`src/rtl/alu_rr_arbiter.sv`:
```
// -----------------------------------------------------------------------------
// alu_rr_arbiter
//
// Shares one WIDTH-bit ALU between two requesters. Each requester presents an
// operation (opcode + two operands) on a valid/ready channel. A round-robin
// arbiter picks one operation per cycle, the ALU evaluates it combinationally,
// and the result is captured in a single-entry response buffer. The buffer is
// drained through a backpressured valid/ready response channel that carries
// the ID of the requester that issued the operation.
//
// Ports:
//   clk, rst_n              clock, asynchronous active-low reset
//   req0_valid/ready        requester 0 handshake
//   req0_op/a/b             requester 0 opcode and operands
//   req1_valid/ready        requester 1 handshake
//   req1_op/a/b             requester 1 opcode and operands
//   rsp_valid/ready         response handshake
//   rsp_id                  requester that issued the buffered operation
//   rsp_data                buffered ALU result
//   rsp_err                 buffered operation used an illegal opcode
//
// Opcodes: 0 add, 1 sub, 2 and, 3 or, 4 shl1, 5 shr1 (logical),
//          6/7 illegal -> data 0, err 1.
// -----------------------------------------------------------------------------
module alu_rr_arbiter #(
    parameter int WIDTH = 8
) (
    input  logic             clk,
    input  logic             rst_n,

    input  logic             req0_valid,
    output logic             req0_ready,
    input  logic [2:0]       req0_op,
    input  logic [WIDTH-1:0] req0_a,
    input  logic [WIDTH-1:0] req0_b,

    input  logic             req1_valid,
    output logic             req1_ready,
    input  logic [2:0]       req1_op,
    input  logic [WIDTH-1:0] req1_a,
    input  logic [WIDTH-1:0] req1_b,

    output logic             rsp_valid,
    input  logic             rsp_ready,
    output logic             rsp_id,
    output logic [WIDTH-1:0] rsp_data,
    output logic             rsp_err
);

    localparam logic [2:0] OP_ADD = 3'd0;
    localparam logic [2:0] OP_SUB = 3'd1;
    localparam logic [2:0] OP_AND = 3'd2;
    localparam logic [2:0] OP_OR  = 3'd3;
    localparam logic [2:0] OP_SHL = 3'd4;
    localparam logic [2:0] OP_SHR = 3'd5;

    typedef enum logic {
        ST_EMPTY = 1'b0,
        ST_FULL  = 1'b1
    } state_t;

    // ALU: returns {err, data}. Add/sub wrap modulo 2^WIDTH, shifts ignore B
    // and zero-fill, illegal opcodes yield zero data with err set.
    function automatic logic [WIDTH:0] alu_f(
        input logic [2:0]       op,
        input logic [WIDTH-1:0] a,
        input logic [WIDTH-1:0] b
    );
        logic [WIDTH-1:0] res;
        logic             err;
        res = {WIDTH{1'b0}};
        err = 1'b0;
        case (op)
            OP_ADD:  res = a + b;
            OP_SUB:  res = a - b;
            OP_AND:  res = a & b;
            OP_OR:   res = a | b;
            OP_SHL:  res = {a[WIDTH-2:0], 1'b0};
            OP_SHR:  res = {1'b0, a[WIDTH-1:1]};
            default: begin
                res = {WIDTH{1'b0}};
                err = 1'b1;
            end
        endcase
        return {err, res};
    endfunction

    // State and buffer registers
    state_t           state_q, state_d;
    logic             last_q,  last_d;
    logic             rsp_id_q,   rsp_id_d;
    logic [WIDTH-1:0] rsp_data_q, rsp_data_d;
    logic             rsp_err_q,  rsp_err_d;

    // Arbitration / datapath signals
    logic             can_acc_s;
    logic             any_valid_s;
    logic             grant_s;
    logic             acc_s;
    logic [2:0]       gnt_op_s;
    logic [WIDTH-1:0] gnt_a_s;
    logic [WIDTH-1:0] gnt_b_s;
    logic [WIDTH:0]   alu_res_s;

    // Buffer can take a new result when empty, or when the held result leaves
    // in this same cycle (pass-through refill keeps 1 op/cycle).
    assign can_acc_s = (state_q == ST_EMPTY) | ((state_q == ST_FULL) & rsp_ready);

    // Round-robin grant: on contention favour the requester not served last;
    // a lone requester is always granted.
    always_comb begin
        grant_s     = 1'b0;
        any_valid_s = req0_valid | req1_valid;
        if (req0_valid && req1_valid) begin
            grant_s = ~last_q;
        end else if (req1_valid) begin
            grant_s = 1'b1;
        end else begin
            grant_s = 1'b0;
        end
    end

    assign req0_ready = can_acc_s & req0_valid & ~grant_s;
    assign req1_ready = can_acc_s & req1_valid &  grant_s;
    assign acc_s      = can_acc_s & any_valid_s;

    // Operand mux feeding the shared ALU
    always_comb begin
        gnt_op_s = req0_op;
        gnt_a_s  = req0_a;
        gnt_b_s  = req0_b;
        if (grant_s) begin
            gnt_op_s = req1_op;
            gnt_a_s  = req1_a;
            gnt_b_s  = req1_b;
        end else begin
            gnt_op_s = req0_op;
            gnt_a_s  = req0_a;
            gnt_b_s  = req0_b;
        end
    end

    assign alu_res_s = alu_f(gnt_op_s, gnt_a_s, gnt_b_s);

    // Next-state logic for the buffer FSM and the buffered payload
    always_comb begin
        state_d    = state_q;
        last_d     = last_q;
        rsp_id_d   = rsp_id_q;
        rsp_data_d = rsp_data_q;
        rsp_err_d  = rsp_err_q;

        case (state_q)
            ST_EMPTY: begin
                if (acc_s) begin
                    state_d = ST_FULL;
                end else begin
                    state_d = ST_EMPTY;
                end
            end
            ST_FULL: begin
                if (rsp_ready && !acc_s) begin
                    state_d = ST_EMPTY;
                end else begin
                    state_d = ST_FULL;
                end
            end
            default: begin
                state_d = ST_EMPTY;
            end
        endcase

        // Payload only changes on accept, so it stays stable under backpressure.
        if (acc_s) begin
            last_d     = grant_s;
            rsp_id_d   = grant_s;
            rsp_data_d = alu_res_s[WIDTH-1:0];
            rsp_err_d  = alu_res_s[WIDTH];
        end else begin
            last_d     = last_q;
            rsp_id_d   = rsp_id_q;
            rsp_data_d = rsp_data_q;
            rsp_err_d  = rsp_err_q;
        end
    end

    // State register; last resets to 1 so requester 0 wins the first contention
    always_ff @(posedge clk or negedge rst_n) begin
        if (!rst_n) begin
            state_q    <= ST_EMPTY;
            last_q     <= 1'b1;
            rsp_id_q   <= 1'b0;
            rsp_data_q <= {WIDTH{1'b0}};
            rsp_err_q  <= 1'b0;
        end else begin
            state_q    <= state_d;
            last_q     <= last_d;
            rsp_id_q   <= rsp_id_d;
            rsp_data_q <= rsp_data_d;
            rsp_err_q  <= rsp_err_d;
        end
    end

    assign rsp_valid = (state_q == ST_FULL);
    assign rsp_id    = rsp_id_q;
    assign rsp_data  = rsp_data_q;
    assign rsp_err   = rsp_err_q;

endmodule
```
`config.mk`:
```
export PLATFORM = asap7
export DESIGN_NAME = alu_rr_arbiter
export DESIGN_NICKNAME = d
export VERILOG_FILES = /design/src/rtl/alu_rr_arbiter.sv
export SDC_FILE = /design/constraint.sdc
export NUM_CORES = 1
export LEC_CHECK = 0
export BUFFER_PORTS_ARGS = -buffer_cell BUFx2_ASAP7_75t_R
export CAP_MARGIN = 10
export CORE_ASPECT_RATIO = 1.2
export CORE_MARGIN = 1.2
export CORE_UTILIZATION = 50
export CORNER = TC
export CTS_BUF_LIST = BUFx4_ASAP7_75t_R BUFx8_ASAP7_75t_R
export DETAILED_ROUTE_END_ITERATION = 6
export GPL_ROUTABILITY_DRIVEN = 0
export PLACE_DENSITY_LB_ADDON = 0.25
export SLEW_MARGIN = 20
export SYNTH_ARGS = -nofsm -noshare
export SYNTH_HDL_FRONTEND = slang
export SYNTH_SLANG_ARGS = --single-unit
```
`constraint.sdc`:
```
# times in ps, capacitances in fF
create_clock -name clk -period 650 [get_ports clk]
set_input_delay 65 -clock clk [delete_from_list [all_inputs] [get_ports clk]]
set_output_delay 65 -clock clk [all_outputs]
set_load 1 [all_outputs]
```
==> results of run 1 <==
state kept, by name, indices dropped and copies added, names as in the netlist:
name / flops
rsp_id: 1
rsp_data: 8
last_q: 1
rsp_valid: 1
rsp_err: 1
synth_stat cells (3+ instances only):
| library cell | n | area share [%] |
|---|---|---|
| DFFASRHQNx1 | 12 | 17 |
| OA211x2 | 12 | 5.1 |
| OA21x2 | 10 | 3.7 |
| AND2x2 | 23 | 7.4 |
| OR4x1 | 4 | 1.5 |
| AND3x1 | 3 | 0.96 |
| AO222x2 | 4 | 2.6 |
| OR3x1 | 6 | 1.9 |
| BUFx2 | 7 | 1.9 |
| NOR2x1 | 6 | 1.9 |
| MAJx2 | 9 | 4.3 |
| XNOR2x2 | 10 | 5.9 |
| OAI21x1 | 5 | 2.1 |
| AOI21x1 | 13 | 5.6 |
| NAND2x1 | 15 | 4.8 |
| AO21x1 | 31 | 10 |
| XNOR2x1 | 3 | 1.9 |
| XOR2x2 | 5 | 2.9 |
| INVx1 | 18 | 2.9 |
| OR2x2 | 7 | 2.2 |
| BUFx6f | 5 | 2.7 |
| AO221x1 | 5 | 2.7 |
stage by stage:
stage	std cells	util (%)	setup WS [ps]	hold slack, ps	instance area, um^2
after floorplan	243	-	225.2	38.33	27.72
after global placement	343	61.70	177.3	58.19	32.09
after detailed placement	343	61.70	171.8	60.39	32.09
after CTS	347	62.63	171.4	16.07	32.57
after global routing	347	62.63	151.0	17.15	32.57
final	347	62.63	168.9	15.35	32.57
worst max path at each step:
stage	end	slack (ps)	depth (start not counted)
floorplan	rsp_data[6]$_DFFE_PN0P_	225	13
global placement	rsp_data[6]$_DFFE_PN0P_	177	13
detailed placement	rsp_data[6]$_DFFE_PN0P_	172	13
CTS	rsp_data[6]$_DFFE_PN0P_	171	11
global route	rsp_data[6]$_DFFE_PN0P_	151	11
finish	rsp_data[6]$_DFFE_PN0P_	169	11
critical path: stages (launching register included):
cell and delay (ps):
DFFASRHQNx1 90, OAI21x1 57, BUFx3 52, AOI21x1 25
AO21x1 31, XNOR2x2 30, FAx1 30, MAJx2 36
OR4x1 18, AND5x1 45, OR3x1 19, AND3x2 26
cell families after synthesis:
logic type,count (synthesis)
DFF,12
AOI/OAI and AO/OA,90
and+or+nand+nor,67
xor gates and xnor gates,18
adders and majority gates,10
buffers and inverters,34
other,1
routing by layer:
layer / part of all wire (%) / track usage [%]
M2: 38 / 15.41
M3: 46 / 13.94
M4: 8.3 / 1.369
M5: 7.2 / 3.637
M6: 0 / 0
M7: 0 / 0
power by group:
| part | switching (mW) | total, mW | internal [mW] |
|---|---|---|---|
| clock | 0.00775 | 0.0212 | 0.0134 |
| sequential | 0.00388 | 0.0296 | 0.0257 |
| combinational | 0.0435 | 0.0954 | 0.0519 |
| total | 0.0551 | 0.146 | 0.0910 |
layout make-up:
cell class / count / share of cell area, %
multi-input combinational: 185 / 62.31
sequential: 12 / 13.97
timing repair buffer: 56 / 12.58
tap: 58 / 5.192
inverter: 20 / 2.865
tie: 12 / 1.611
clock buffer: 4 / 1.477
==> qor.txt, run 1 <==
status: completed
post-layout net count: 334
R2R depth: 11
post-synthesis sequential area ratio: 16.70%
Final Setup Violations: 0
final hold violation count: 0
Ys Warns: 1
die width: 9.137 um
wl on M2: 210 um
drc violations: 0
first-pass GRT wire length: 927 um
setup TNS: 0 ps
commonest non-fill, non-tap cell in the layout: BUFx2
classification of the worst setup path: flop to flop
ANT nets after route: 0
FF-to-FF End: rsp_data[6]$_DFFE_PN0P_
post-CTS setup buffers: 0
Clock Pin Slew Worst Setup and Hold Paths: 18 ps
Die H: 10.48 um
Worst IR Drop VDD: 0.9752 mV
drt wl/cell: 1.597 um
row count: 29
Reg area: 4.549 um^2
core footprint: 52.01 um^2
largest family of logic cells by synthesized area: compound AO/OA/AOI/OAI gates
fmax: 2.078 GHz
hold buffers post-CTS: 0
most frequent cells in the layout: 55 x BUFx2, 31 x AO21x1, 23 x AND2x2, 18 x INVx1, 15 x NAND2x1
Worst-Skew Late Latency: 49 ps
CTS tree: done
DRT Wirelength: 554 um
RSZ-0062 raised after global routing: false
DR vias: 2242
via/cell ratio: 6.461
number of primary I/O pins: 56
Crit. End Element: flop
worst r2r src: last_q$_DFFE_PN1P_
Port Buffers: 55
area of the multi-input gates: 20.30 um^2
Worst slew margin: 45.87%
CP Max Fanout: 21
gr ovfl total: 0
ys async rst share: 100.0%
CTS Buffer Depth: 2
Tot GR Track Use: 7.068%
DRT Pass-1 Iters: 4
pin count of the biggest net entering global routing: 22
number of synthesized register bits: 12
M4 WL: 46 um
XOR/XNOR Fraction of Synth Area: 10.76%
full die area: 95.79 um^2
adder-cell share of the synthesized area: 5.086%
worst hold path type: input pin to asynchronous set/reset pin
number of global-route vias before repair: 2163
fillers: 353
root buffer cell: BUFx4
clock sink count: 12
predominant post-synthesis flop cell: DFFASRHQNx1
total CTS buffers: 3
max cap viols: 0
final period utilization: 74.02%
Worst EP required: 682 ps
ANT cells: 0
DR iter-0 viols: 78
dpl hpwl: 471.4 um
post-synthesis compound-gate area fraction: 36.72%
Pwr Total: 0.1461 mW
area grow syn2layout: 19.60%
synthesized instance count: 232
Synth Area per Inst: 0.1174 um^2
Post-Syn Area: 27.24 um^2
post-CTS resize count: 0
post-synth cell types: 36
final max-slew violation count: 0
Power Density: 4487 nW/um^2
routed length on M3: 257 um
Crit. Startpoint: last_q$_DFFE_PN1P_
transition time of the tightest slew-check pin: 173.2 ps
Pleak: 23.02 nW
crit path launch type: flop
Initial Utilization: 52.37%
register-to-register path setup slack: 169 ps
Setup Skew: 2.659 ps
Critical Path AT: 513 ps
H-tree Lvls: 1
share of layout cells above drive strength 1: 50.52%
Simple-Gate Fraction of Synth Area: 21.95%
final worst path period need: 481.1 ps
Note: power is estimated with default switching activity, not from simulation.
==> run 2: changes to the inputs <==
==> constraint.sdc (replaced) <==
# times in ps, capacitances in fF
create_clock -name clk -period 410 [get_ports clk]
set_input_delay 41 -clock clk [delete_from_list [all_inputs] [get_ports clk]]
set_output_delay 41 -clock clk [all_outputs]
set_load 1 [all_outputs]
==> run 2 against run 1 <==
Power grew 62%. Setup slack lost 170 ps. Design area grew 6.5%. Global-route usage grew 0.24 points. Sequential power grew 57%. Clock-buffer cell count shrank 1. Combinational power grew 75%. Register-to-register slack lost 170 ps. Via count grew 7.1%. Cell count grew 6.9%. First-iteration DRC count shrank 49%. Worst hold slack lost 7.2 ps.
==> qor.txt, run 2 (synthesized netlist as in run 1, its figures left out) <==
M4 WL: 39 um (-15%)
final max-slew violation count: 0 (unchanged)
number of global-route vias before repair: 2322 (+7.4%)
Initial Utilization: 52.37% (unchanged)
dpl hpwl: 505.1 um (+7.1%)
total CTS buffers: 3 (unchanged)
Final Setup Violations: 0 (unchanged)
Worst slew margin: 79.32% (+33 points)
post-layout net count: 359 (+7.5%)
area grow syn2layout: 27.41%
fillers: 305 (-14%)
Worst IR Drop VDD: 1.409 mV (+44%)
classification of the worst setup path: flop to flop
drc violations: 0 (unchanged)
DRT Wirelength: 567 um (+2.3%)
final hold violation count: 0 (unchanged)
Clock Pin Slew Worst Setup and Hold Paths: 17 ps (about the same)
R2R depth: 11 (unchanged)
DR vias: 2402 (+7.1%)
RSZ-0062 raised after global routing: true
Setup Skew: 2.760 ps (+0.1009 ps)
wl on M2: 207 um (-1.4%)
Hold Slack: 8.103 ps (-7.245 ps)
transition time of the tightest slew-check pin: 66.16 ps (-107.1 ps)
CTS tree: done
ANT cells: 0 (unchanged)
clock sink count: 12 (unchanged)
Largest register FFs: 8 (unchanged)
Power Density: 6837 nW/um^2 (+52%)
Pleak: 25.62 nW (+11%)
full die area: 95.79 um^2 (unchanged)
CTS Buffer Depth: 2 (unchanged)
final period utilization: 99.92% (+26 points)
gr ovfl total: 0 (unchanged)
root buffer cell: BUFx4
first-pass GRT wire length: 951 um (+2.6%)
Critical Path AT: 440 ps (-73 ps)
ANT nets after route: 0 (unchanged)
routed length on M3: 275 um (+7.0%)
share of layout cells above drive strength 1: 54.63% (+4.1 points)
H-tree Lvls: 1 (unchanged)
die width: 9.137 um (unchanged)
drt wl/cell: 1.528 um (-4.3%)
area of the multi-input gates: 20.31 um^2 (about the same)
Tot GR Track Use: 7.310% (+0.24 points)
final worst path period need: 409.7 ps (-71.47 ps)
Pwr Total: 0.2372 mW (+62%)
crit path launch type: flop
core footprint: 52.01 um^2 (unchanged)
row count: 29 (unchanged)
number of primary I/O pins: 56 (unchanged)
Port Buffers: 55 (unchanged)
via/cell ratio: 6.474 (+0.21%)
fmax: 2.441 GHz (+17%)
status: completed
Crit. End Element: flop
CP Max Fanout: 5 (-76%)
max cap viols: 0 (unchanged)
DR iter-0 viols: 40 (-49%)
Die H: 10.48 um (unchanged)
Worst-Skew Late Latency: 48 ps (about the same)
Reg area: 4.549 um^2 (unchanged)
commonest non-fill, non-tap cell in the layout: BUFx2
pin count of the biggest net entering global routing: 17 (-23%)
DRT Pass-1 Iters: 2 (-2)
most frequent cells in the layout: 56 x BUFx2, 30 x AO21x1, 23 x AND2x2, 22 x BUFx3, 18 x INVx1
worst hold path type: input pin to asynchronous set/reset pin
Worst EP required: 440 ps (-241 ps)
==> run 2: stage by stage <==
step | instances | utilization [%] | setup WS, ps | TNS (ps) | area (um^2)
2_1_floorplan | 243 | - | -1.320 | -1.320 | 27.79
3_3_place_gp | 365 | 65.52 | 6.867 | 0 | 34.07
3_5_place_dp | 365 | 65.52 | 2.109 | 0 | 34.07
4_1_cts | 370 | 66.41 | 0.6687 | 0 | 34.54
5_1_grt | 371 | 66.72 | -10.48 | -19.62 | 34.70
6_report | 371 | 66.72 | 0.3479 | 0 | 34.70
==> run 2: area by class of cell <==
class / instances / share of cell area, %
clock buffer: 3 / 0.8824
inverter: 20 / 2.689
multi-input combinational: 185 / 58.53
sequential: 12 / 13.11
tap: 58 / 4.874
tie: 12 / 1.513
timing repair buffer: 81 / 18.40
==> run 2: path summary, 6_finish.rpt <==
kind,slack (ps),end,start
setup / recovery,0.3,rsp_data[6]$_DFFE_PN0P_,last_q$_DFFE_PN1P_
hold / removal,8,rsp_valid$_DFF_PN0_,rst_n
setup reg to reg,0.3,rsp_data[6]$_DFFE_PN0P_,last_q$_DFFE_PN1P_
hold reg to reg,58,rsp_err$_DFFE_PN0P_,rsp_err$_DFFE_PN0P_
max in group asynchronous,367,last_q$_DFFE_PN1P_,rst_n
min in group clk,38,rsp_valid$_DFF_PN0_,req1_valid
==> run 2: repair_timing <==
item / CTS / global route
pin swaps: 0 / 6
setup buffers: 1 / 1
hold buffers: 1 / 0
resized for setup: 0 / 3
endpoints found under the setup margin: 1 / 4
endpoints found under the hold margin: 11 / 0
==> run 2: layer usage <==
layer  GRT usage [%]  up-vias  part of all wire [%]
M1                 -      970                     -
M2             14.80     1276                    37
M3             15.17      124                    49
M4             1.244       32                   6.9
M5             4.294        0                   7.8
M6                 0        0                     0
M7                 0        -                     0
==> run 2: critical path, stage by stage, from the launching register on <==
cell and delay (ps):
DFFASRHQNx1 75, BUFx3 32, OA211x2 35, AOI21x1 16
AO21x1 23, XNOR2x2 39, FAx1 27, MAJx2 36
OR4x1 19, AND5x1 43, OR3x1 19, AND3x2 26
==> run 2: report_power, final <==
group	leakage, nW	internal [mW]	total (mW)	switching, mW
sequential	2.15	0.0408	0.0464	0.00566
combinational	23.1	0.0938	0.167	0.0729
clock	0.358	0.0132	0.0241	0.0109
